File: src/rtl/reg_file_pkg.sv
// Shared constants for the register file, ALU and CPU top.
// Holds the register geometry and the default simulation delay figures.
// No logic lives here; importing it adds no hardware.
package reg_file_pkg;

    localparam int REG_W      = 8;  // register width in bits
    localparam int REG_AW     = 3;  // register index width
    localparam int NREGS      = 8;  // register count, 1 << REG_AW

    // Nominal propagation figures in ns. The synthesizable model is
    // zero-delay; these are carried for timing-annotated simulation.
    localparam int DEF_RD_DLY = 2;
    localparam int DEF_WR_DLY = 1;

    // True when n is a non-zero power of two.
    function automatic bit is_pow2(input int n);
        return (n > 0) && ((n & (n - 1)) == 0);
    endfunction

endpackage

File: src/rtl/reg_file.sv
// 8 x 8 general-purpose register file: 2 async read ports, 1 sync write port.
// Latency: write lands on the next rising CLK edge; reads are combinational.
// Backpressure: BUSYWAIT=1 suppresses the write; the caller holds the request.
//
// Ports:
//   CLK, RESET              clock, synchronous active-high reset (clears all)
//   WRITE, BUSYWAIT         write enable, memory stall (stall blocks write)
//   INADDRESS, IN           write index and data
//   OUT1ADDRESS, OUT1       read port 1 index and data (ALU DATA1)
//   OUT2ADDRESS, OUT2       read port 2 index and data (ALU DATA2 path)
module reg_file
    import reg_file_pkg::*;
#(
    parameter int NREGS_P = NREGS,
    parameter int WIDTH   = REG_W,
    parameter int AW      = REG_AW,
    parameter int RD_DLY  = DEF_RD_DLY,
    parameter int WR_DLY  = DEF_WR_DLY
) (
    input  logic             CLK,
    input  logic             RESET,
    input  logic             WRITE,
    input  logic             BUSYWAIT,
    input  logic [AW-1:0]    INADDRESS,
    input  logic [WIDTH-1:0] IN,
    input  logic [AW-1:0]    OUT1ADDRESS,
    input  logic [AW-1:0]    OUT2ADDRESS,
    output logic [WIDTH-1:0] OUT1,
    output logic [WIDTH-1:0] OUT2
);

    // The index must cover the array exactly, since there is no range check.
    if (!is_pow2(NREGS_P) || NREGS_P != (1 << AW) || RD_DLY < 0 || WR_DLY < 0)
    begin : g_param_chk
        $error("reg_file: NREGS_P must equal 2**AW and delays must be >= 0");
    end

    logic [WIDTH-1:0] regs [0:NREGS_P-1];

    // Reset outranks the write, and a stall outranks the write even when
    // the stall and reset coincide, so reset always clears the array.
    // An unknown WRITE takes the else path, so the array is never corrupted.
    always_ff @(posedge CLK) begin
        if (RESET) begin
            for (int i = 0; i < NREGS_P; i++) begin
                regs[i] <= '0;
            end
        end else if (WRITE && !BUSYWAIT) begin
            regs[INADDRESS] <= IN;
        end
    end

    // No write-to-read bypass: a read of the register being written shows
    // the old contents until the edge.
    assign OUT1 = regs[OUT1ADDRESS];
    assign OUT2 = regs[OUT2ADDRESS];

    wr_known: assert property (@(posedge CLK) disable iff (RESET) !$isunknown(WRITE))
        else $warning("reg_file: WRITE is X/Z at a clock edge; write ignored");

endmodule
File: config.mk
export PLATFORM = ihp-sg13g2
export DESIGN_NAME = reg_file
export DESIGN_NICKNAME = d
export VERILOG_FILES = /design/src/rtl/reg_file_pkg.sv /design/src/rtl/reg_file.sv
export SDC_FILE = /design/constraint.sdc
export NUM_CORES = 1
export LEC_CHECK = 0
export ABC_CLOCK_PERIOD_IN_PS = 800
export CAP_MARGIN = 25
export CELL_PAD_IN_SITES_DETAIL_PLACEMENT = 1
export CELL_PAD_IN_SITES_GLOBAL_PLACEMENT = 1
export CORE_MARGIN = 30
export CORE_UTILIZATION = 54
export DETAILED_ROUTE_END_ITERATION = 6
export DONT_BUFFER_PORTS = 1
export HOLD_SLACK_MARGIN = 0.12
export PLACE_DENSITY = 0.84
export RECOVER_POWER = 50
export SYNTH_ARGS = -nofsm -noshare
export SYNTH_HDL_FRONTEND = slang
export SYNTH_SLANG_ARGS = --single-unit
File: constraint.sdc
create_clock -name CLK -period 0.8 [get_ports CLK]
set_input_delay 0.04 -clock CLK [delete_from_list [all_inputs] [get_ports CLK]]
set_output_delay 0.04 -clock CLK [all_outputs]
set_load 0.01 [all_outputs]
==> reports/results.tsv, run 1 <==
metric	value	unit
Syn. warnings	1	
Hold Crit Depth	2	
HP Class	primary input to flop	
failing checks	negative hold slack, max-fanout violations, negative setup slack	
total grt overflow	0	
Worst Tran Pin Value	0.210	ns
vias in the first global route	2707	
Die Width	173	um
Setup crit start kind	flop	
Tmin final	0.967	ns
LEAKAGE	300	nW
placed cells	329	
crit path buf inv count	0	
delay-heaviest family, CP	multiplexers	
Netlist cell types	15	
clock slew at reported path FFs	0.03	ns
TritonCTS Buffers	17	
MaxCap Viol Count	0	
worst reg2reg path endpoint	regs[6][7]$_SDFFCE_PN0P_	
Detailed Routing Iterations Pass 1	4	
number of routed nets with antenna violations	0	
syn avg cell area	23.8	um^2
endpoint type of the worst setup path	output pin	
# Taps	0	
diodes inserted	0	
Worst Reg-to-Reg Cells	3	
Cell Rows	29	
wire length on Metal2	7810	um
critical-path maximum fanout	3	
worst r2r src	regs[6][7]$_SDFFCE_PN0P_	
WL/cell	37.3	um
final period utilization	121	%
worst-skew pair later-pin latency	0.34	ns
Area growth, synth to finish	12.7	%
GRT Util Overall	6.20	%
count of state elements after synthesis	64	
hpwl dp	9170	um
CORE AREA	12300	um^2
CTS tree	built	
routed via count	2315	
I/O pin cnt	37	
# hold bufs at CTS	8	
Mapped Cells	289	
min-delay src	RESET	
count of input and output buffers	0	
DRC errors left	0	
critical path cell sequence	mux4_1, mux2_2	
CP Class	flop to output pin	
initial antenna violation count	0	
DIE AREA	29900	um^2
DRT iter0 DRCs	147	
Largest Register	regs	
setup violators final	16	
RSZ-0062 raised after global routing	yes	
Max Slew Vio Count	0	
worst endpoint required time	0.76	ns
Arrival @ worst endpoint	0.93	ns
post-synthesis sequential area ratio	45.5	%
CTS Sinks	64	
RD Place Congestion	0.490	
global-route wire length before repair	20500	um
layout cell share with drive strength beyond 1	16.9	%
DR vias/cell	6.43	
cell area after synthesis	6890	um^2
final hold slack	-0.127	ns
H-Tree Depth	4	
Slew HR	91.6	%
Top Registers	regs x64	
Peak VDD IR	0.0102	V
Initial Util	56.0	%
reg-to-reg slack, setup	0.11	ns
hold worst-path end	regs[1][0]$_SDFFCE_PN0P_	
final hold vios	64	
Metal3 wire len	5510	um
Max stage delay on crit path	0.23	ns
pins over their fanout limit	1	
status	finished, violations left	
final net count	383	
non-filler instance count after layout	360	
Die H	173	um
slowest CP cell	mux4_1	
max reg flops	64	
dpl ws	0.00802	ns
Max Freq	1030	MHz
fin worst setup slack	-0.167	ns
clock root buffer	buf_4	
Metal4 WL	117	um
total wire length	13400	um
Clock Skews	0	ns
pin count of the biggest net entering global routing	66	
Longest Clk Path Bufs	2	
Cell Pwr Density	926	nW/um^2
cells in the final DEF (no fill, tap or decap), drive strengths merged:
cell type,n
nor2b,68
dlygate4sd3,8
mux4,32
nand3,6
buf,34
mux2,80
nor2,2
nand4,1
and4,1
tiehi,64
dfrbpq,64
power breakdown:
part           internal [mW]  switching [mW]  total, mW
Clock                   1.51           0.906       2.41
Sequential              4.39          0.0183       4.41
Combinational          0.258           0.111      0.369
Total                   6.15            1.04       7.19
logic make-up (layout without fill, tap and decap cells):
group	Yosys count	count (layout)	synth area share, %
DFF	64	64	45.5
and+or+nand+nor	78	78	10.5
buffers and inverters	34	42	5.14
muxes	112	112	38.8
other	1	64	0.105
cell usage after synthesis (all sizes together):
master / instances / area (um^2)
tiehi: 1 / 7.26
mux4: 32 / 1220
buf: 34 / 354
nor2b: 68 / 624
nand4: 1 / 10.9
nor2: 2 / 18.1
nand3: 6 / 54.4
dfrbpq: 64 / 3140
and4: 1 / 14.5
mux2: 80 / 1450
layout make-up:
| cell class | instances | area [um^2] |
|---|---|---|
| Timing Repair Buffer | 25 | 325 |
| Tie cell | 64 | 464 |
| Fill cell | 700 | 4550 |
| Sequential cell | 64 | 3170 |
| Multi-Input combinational cell | 190 | 3410 |
| Clock buffer | 17 | 392 |
routing by layer:
layer	vias up	share of wire (%)	global-route usage, %
Metal1	1198	-	-
Metal2	1100	58	16.2
Metal3	17	41	9.32
Metal4	0	0.87	0
Metal5	-	0	0
worst max path at each step:
stage,from,to,slack (ns),cells past startpoint
after floorplan,WRITE,regs[7][0]$_SDFFCE_PN0P_,0.06,5
after global placement,WRITE,regs[0][6]$_SDFFCE_PN0P_,0.05,5
after detailed placement,WRITE,regs[4][0]$_SDFFCE_PN0P_,0.008,5
after CTS,regs[7][4]$_SDFFCE_PN0P_,OUT2[4],-0.18,2
after global routing,regs[7][4]$_SDFFCE_PN0P_,OUT2[4],-0.21,2
final,regs[3][4]$_SDFFCE_PN0P_,OUT2[4],-0.17,2
per-stage QoR:
step | power [mW] | setup TNS [ns] | utilization [%] | hold WS (ns) | cell area, um^2
2_1_floorplan | 4.85 | 0 | - | 0.298 | 7350
3_3_place_gp | 4.74 | 0 | 58.0 | 0.175 | 7140
3_5_place_dp | 4.75 | 0 | 58.0 | 0.176 | 7140
4_1_cts | 7.21 | -2.26 | 63.2 | -0.124 | 7780
5_1_grt | 7.39 | -3.00 | 63.1 | -0.138 | 7760
6_report | 7.19 | -2.02 | 63.1 | -0.127 | 7760
timing repair:
item,in CTS,in global routing
pin swaps,0,0
setup buffers,6,0
setup endpoints to repair,16,16
hold endpoints to repair,64,64
resized for setup,39,13
No activity file was read; power rests on OpenSTA's default activity.
==> run 2, diff against run 1 <==
--- a/config.mk
+++ b/config.mk
@@ -16,6 +16,7 @@
 export HOLD_SLACK_MARGIN = 0.12
 export PLACE_DENSITY = 0.84
 export RECOVER_POWER = 50
+export REMOVE_ABC_BUFFERS = 1
 export SYNTH_ARGS = -nofsm -noshare
 export SYNTH_HDL_FRONTEND = slang
 export SYNTH_SLANG_ARGS = --single-unit
==> reports/results.tsv, run 2 (synthesized netlist as in run 1, its figures left out) <==
metric	value	unit	change
final period utilization	116	%	-4.8 points
CP Class	flop to output pin		
# hold bufs at CTS	8		unchanged
number of routed nets with antenna violations	0		unchanged
worst reg2reg path endpoint	regs[7][4]$_SDFFCE_PN0P_		
Area growth, synth to finish	12.6	%	about the same
Slew HR	92.3	%	+0.72 points
Longest Clk Path Bufs	2		unchanged
diodes inserted	0		unchanged
vias in the first global route	2499		-7.7%
Worst Reg-to-Reg Cells	3		unchanged
RSZ-0062 raised after global routing	yes		
Cell Pwr Density	922	nW/um^2	-0.43%
pin count of the biggest net entering global routing	66		unchanged
total grt overflow	0		unchanged
Metal4 WL	162	um	+38%
I/O pin cnt	37		unchanged
LEAKAGE	302	nW	+0.65%
hold worst-path end	regs[5][6]$_SDFFCE_PN0P_		
DRC errors left	0		unchanged
worst-skew pair later-pin latency	0.33	ns	about the same
Metal3 wire len	5110	um	-7.4%
Pwr Total	7.15	mW	-0.53%
min-delay src	RESET		
clock root buffer	buf_4		
WL/cell	35.1	um	-5.9%
failing checks	negative hold slack, max-fanout violations, negative setup slack		
count of input and output buffers	0		unchanged
CTS tree	built		
critical-path maximum fanout	3		unchanged
Detailed Routing Iterations Pass 1	4		unchanged
clock slew at reported path FFs	0.03	ns	about the same
Peak VDD IR	0.00999	V	-1.9%
initial antenna violation count	0		unchanged
routed via count	2273		-1.8%
dpl cell area	7150	um^2	+0.10%
Setup crit start kind	flop		
H-Tree Depth	4		unchanged
layout cell share with drive strength beyond 1	15.6	%	-1.4 points
Arrival @ worst endpoint	0.89	ns	-0.04 ns
Initial Util	56.0	%	unchanged
# Taps	0		unchanged
TritonCTS Buffers	17		unchanged
Max Slew Vio Count	0		unchanged
Tmin final	0.928	ns	-0.0386 ns
Die Width	173	um	unchanged
reg-to-reg slack, setup	0.19	ns	+0.08 ns
Largest Register	regs		
total wire length	12700	um	-5.9%
setup violators final	16		unchanged
final hold slack	-0.124	ns	+0.00325 ns
Worst Tran Pin Value	0.192	ns	-0.0181 ns
Cell Rows	29		unchanged
CORE AREA	12300	um^2	unchanged
Top Registers	regs x64		
Die H	173	um	unchanged
wire length on Metal2	7380	um	-5.5%
fin worst setup slack	-0.128	ns	+0.0386 ns
non-filler instance count after layout	360		unchanged
post-layout util	63.0	%	about the same
dpl ws	-0.0666	ns	-0.0747 ns
DRT iter0 DRCs	128		-13%
RD Place Congestion	0.496		+1.3%
Layout fillers	684		-2.3%
Clock Skews	0	ns	unchanged
pins over their fanout limit	1		unchanged
worst endpoint required time	0.76	ns	about the same
final hold vios	64		unchanged
placed cells	330		+0.30%
final net count	383		unchanged
DIE AREA	29900	um^2	unchanged
endpoint type of the worst setup path	output pin		
most frequent cells in the layout	mux2_1, nor2b_1, tiehi		
total negative setup slack	-1.82	ns	+0.202 ns
Hold Crit Depth	2		unchanged
status	finished, violations left		
CTS Sinks	64		unchanged
worst r2r src	regs[7][4]$_SDFFCE_PN0P_		
most common cell after layout, fill and taps aside	mux2_1		
DR vias/cell	6.31		-1.8%
max reg flops	64		unchanged
Max Freq	1080	MHz	+4.2%
GRT Util Overall	5.85	%	-0.35 points
HP Class	primary input to flop		
global-route wire length before repair	19400	um	-5.7%
final instance area	7760	um^2	about the same
MaxCap Viol Count	0		unchanged
-- run 2: worst max path at each step --
stage / start / to / slack [ns] / depth (start not counted)
3_5_place_dp: WRITE / regs[0][6]$_SDFFCE_PN0P_ / -0.07 / 4
5_1_grt: regs[6][5]$_SDFFCE_PN0P_ / OUT1[5] / -0.18 / 2
3_3_place_gp: WRITE / regs[0][6]$_SDFFCE_PN0P_ / 0.02 / 4
6_report: regs[3][7]$_SDFFCE_PN0P_ / OUT1[7] / -0.13 / 2
2_1_floorplan: WRITE / regs[6][0]$_SDFFCE_PN0P_ / -0.14 / 3
4_1_cts: regs[6][5]$_SDFFCE_PN0P_ / OUT1[5] / -0.15 / 2
-- run 2: report_power, final --
part	internal, mW	switching (mW)
clock network	1.50	0.878
logic	0.258	0.105
registers	4.39	0.0174
-- run 2: area by class of cell --
| cell class | instances | area, um^2 | area share [%] |
|---|---|---|---|
| multi-input cells | 190 | 3410 | 44.0 |
| flip-flops and latches | 64 | 3160 | 40.8 |
| tie cells | 64 | 464 | 5.99 |
| clock buffers | 17 | 392 | 5.05 |
| repair buffers | 25 | 325 | 4.19 |
-- run 2: layer usage --
layer	share of wire, %	GRT usage [%]
Metal5	0	0
Metal4	1.3	0
Metal3	40	8.57
Metal2	58	15.6
-- run 2: timing repair --
item | CTS | global route
endpoints found under the setup margin | 16 | 16
setup buffers | 4 | 1
hold endpoints to repair | 64 | 64
resized for setup | 28 | 14
-- run 2: critical path, cell delays in order (launching register included) --
cell      delay (ns)
dfrbpq_1        0.19
mux4_1          0.20
mux2_2          0.16
==> run 3, diff against run 2 <==
==> constraint.sdc (replaced) <==
create_clock -name CLK -period 0.8 [get_ports CLK]
set_input_delay 0.08 -clock CLK [delete_from_list [all_inputs] [get_ports CLK]]
set_output_delay 0.08 -clock CLK [all_outputs]
set_load 0.01 [all_outputs]
==> reports/results.tsv, run 3 (synthesized netlist as in run 1, its figures left out) <==
metric	value	unit	change
initial antenna violation count	0		unchanged
endpoint type of the worst setup path	output pin		
Cell Pwr Density	917	nW/um^2	-0.52%
Largest Register	regs		
critical-path maximum fanout	3		unchanged
HP Class	primary input to flop		
Top Registers	regs x64		
count of input and output buffers	0		unchanged
GRT Util Overall	5.80	%	-0.054 points
I/O pin cnt	37		unchanged
Area growth, synth to finish	13.4	%	
worst r2r src	regs[6][4]$_SDFFCE_PN0P_		
WL/cell	34.7	um	-1.2%
Pwr Total	7.16	mW	+0.22%
fin worst setup slack	-0.174	ns	-0.0461 ns
Die H	173	um	unchanged
Sequential Power Share	61.5	%	about the same
layout cell share with drive strength beyond 1	17.1	%	+1.5 points
Psw	1.01	mW	+0.83%
Max Freq	1030	MHz	-4.7%
RSZ-0062 raised after global routing	yes		
final hold slack	-0.0873	ns	+0.0366 ns
final instance area	7810	um^2	+0.75%
clock root buffer	buf_4		
total grt overflow	0		unchanged
Arrival @ worst endpoint	0.89	ns	about the same
min-delay src	RESET		
Longest Clk Path Bufs	2		unchanged
Clk pwr share	33.4	%	about the same
final net count	386		+0.78%
Max Slew Vio Count	0		unchanged
setup violators final	16		unchanged
MaxCap Viol Count	0		unchanged
final period utilization	122	%	+5.8 points
Hold Crit Depth	2		unchanged
DR vias/cell	6.14		-2.7%
LEAKAGE	302	nW	-0.13%
DRC errors left	0		unchanged
RD Place Congestion	0.498		+0.34%
Die Width	173	um	unchanged
global-route wire length before repair	19200	um	-1.0%
Initial Util	56.0	%	unchanged
DRT iter0 DRCs	123		-3.9%
total wire length	12600	um	-0.41%
TritonCTS Buffers	17		unchanged
Detailed Routing Iterations Pass 1	4		unchanged
worst-skew pair later-pin latency	0.34	ns	about the same
DIE AREA	29900	um^2	unchanged
worst endpoint required time	0.72	ns	-0.04 ns
reg-to-reg slack, setup	0.15	ns	-0.04 ns
Logic pwr share	5.2	%	about the same
most common cell after layout, fill and taps aside	mux2_1		
# hold bufs at CTS	8		unchanged
Cell Rows	29		unchanged
clock slew at reported path FFs	0.03	ns	about the same
dpl cell area	7190	um^2	+0.53%
diodes inserted	0		unchanged
Slew HR	92.1	%	-0.21 points
# Taps	0		unchanged
H-Tree Depth	4		unchanged
CORE AREA	12300	um^2	unchanged
Worst Tran Pin Value	0.197	ns	+0.00524 ns
CP Class	flop to output pin		
number of routed nets with antenna violations	0		unchanged
most frequent cells in the layout	mux2_1, nor2b_1, tiehi		
status	finished, violations left		
hpwl dp	8630	um	
pin count of the biggest net entering global routing	66		unchanged
worst reg2reg path endpoint	regs[6][4]$_SDFFCE_PN0P_		
Peak VDD IR	0.00454	V	-55%
sw frac	14.1	%	+0.084 points
Worst Reg-to-Reg Cells	4		+1
Tmin final	0.974	ns	+0.0461 ns
Setup crit start kind	flop		
dpl ws	-0.0157	ns	+0.0510 ns
vias in the first global route	2575		+3.0%
Clock Skews	0	ns	unchanged
total internal power	6.15	mW	+0.13%
failing checks	negative hold slack, max-fanout violations, negative setup slack		
final hold vios	64		unchanged
max reg flops	64		unchanged
pins over their fanout limit	1		unchanged
CTS Sinks	64		unchanged
hold worst-path end	regs[6][6]$_SDFFCE_PN0P_		
routed via count	2230		-1.9%
CTS tree	built		
## run 3: changes by cell type in the layout (fill, tap and decap cells not counted), sizes merged
cell	before	now
buf	34	37
## run 3: routing by layer
layer / vias to the layer above / global-route usage [%] / routed length, um
Metal1: 1208 / - / -
Metal3: 6 / 9.35 / 5460
Metal4: 0 / 0 / 18
Metal5: - / 0 / 0
Metal2: 1016 / 14.4 / 7120
## run 3: final cells by class
class | count | area (um^2)
Fill cell | 680 | 4500
Tie cell | 64 | 464
Multi-Input combinational cell | 190 | 3410
Sequential cell | 64 | 3170
Clock buffer | 17 | 392
Timing Repair Buffer | 28 | 377
## run 3: timing repair
action	4_1_cts	5_1_grt
setup buffers	4	3
gates resized for setup	31	14
setup endpoints to repair	16	16
endpoints found under the hold margin	64	64
## run 3: how the worst max path moves through the flow
stage	from	endpoint	slack (ns)	depth (start not counted)
floorplan	WRITE	regs[6][0]$_SDFFCE_PN0P_	-0.18	3
global placement	WRITE	regs[2][0]$_SDFFCE_PN0P_	0.005	5
detailed placement	WRITE	regs[2][0]$_SDFFCE_PN0P_	-0.02	5
CTS	regs[3][7]$_SDFFCE_PN0P_	OUT2[7]	-0.18	2
global route	regs[3][7]$_SDFFCE_PN0P_	OUT2[7]	-0.23	2
finish	regs[7][7]$_SDFFCE_PN0P_	OUT2[7]	-0.17	2
## run 3: metrics by stage
stage | hold WS [ns] | instances | TNS (ns) | utilization (%)
final | -0.0873 | 363 | -2.52 | 63.5
after global routing | -0.0584 | 363 | -3.45 | 63.5
after CTS | -0.0738 | 360 | -2.79 | 63.3
after detailed placement | 0.217 | 331 | -0.0327 | 58.4
after global placement | 0.215 | 331 | 0 | 58.4
after floorplan | 0.209 | 318 | -4.58 | -
## run 3: critical path, stage by stage, from the launching register on
cell and delay (ns):
dfrbpq_2 0.19, mux4_1 0.20, mux2_2 0.17
## run 3: power groups by stage
stage / combinational, mW / sequential (mW) / clock (mW)
2_1_floorplan: 0.280 / 4.43 / 0
3_3_place_gp: 0.309 / 4.44 / 0
3_5_place_dp: 0.312 / 4.44 / 0
4_1_cts: 0.365 / 4.41 / 2.43
5_1_grt: 0.394 / 4.40 / 2.55
6_report: 0.369 / 4.40 / 2.39
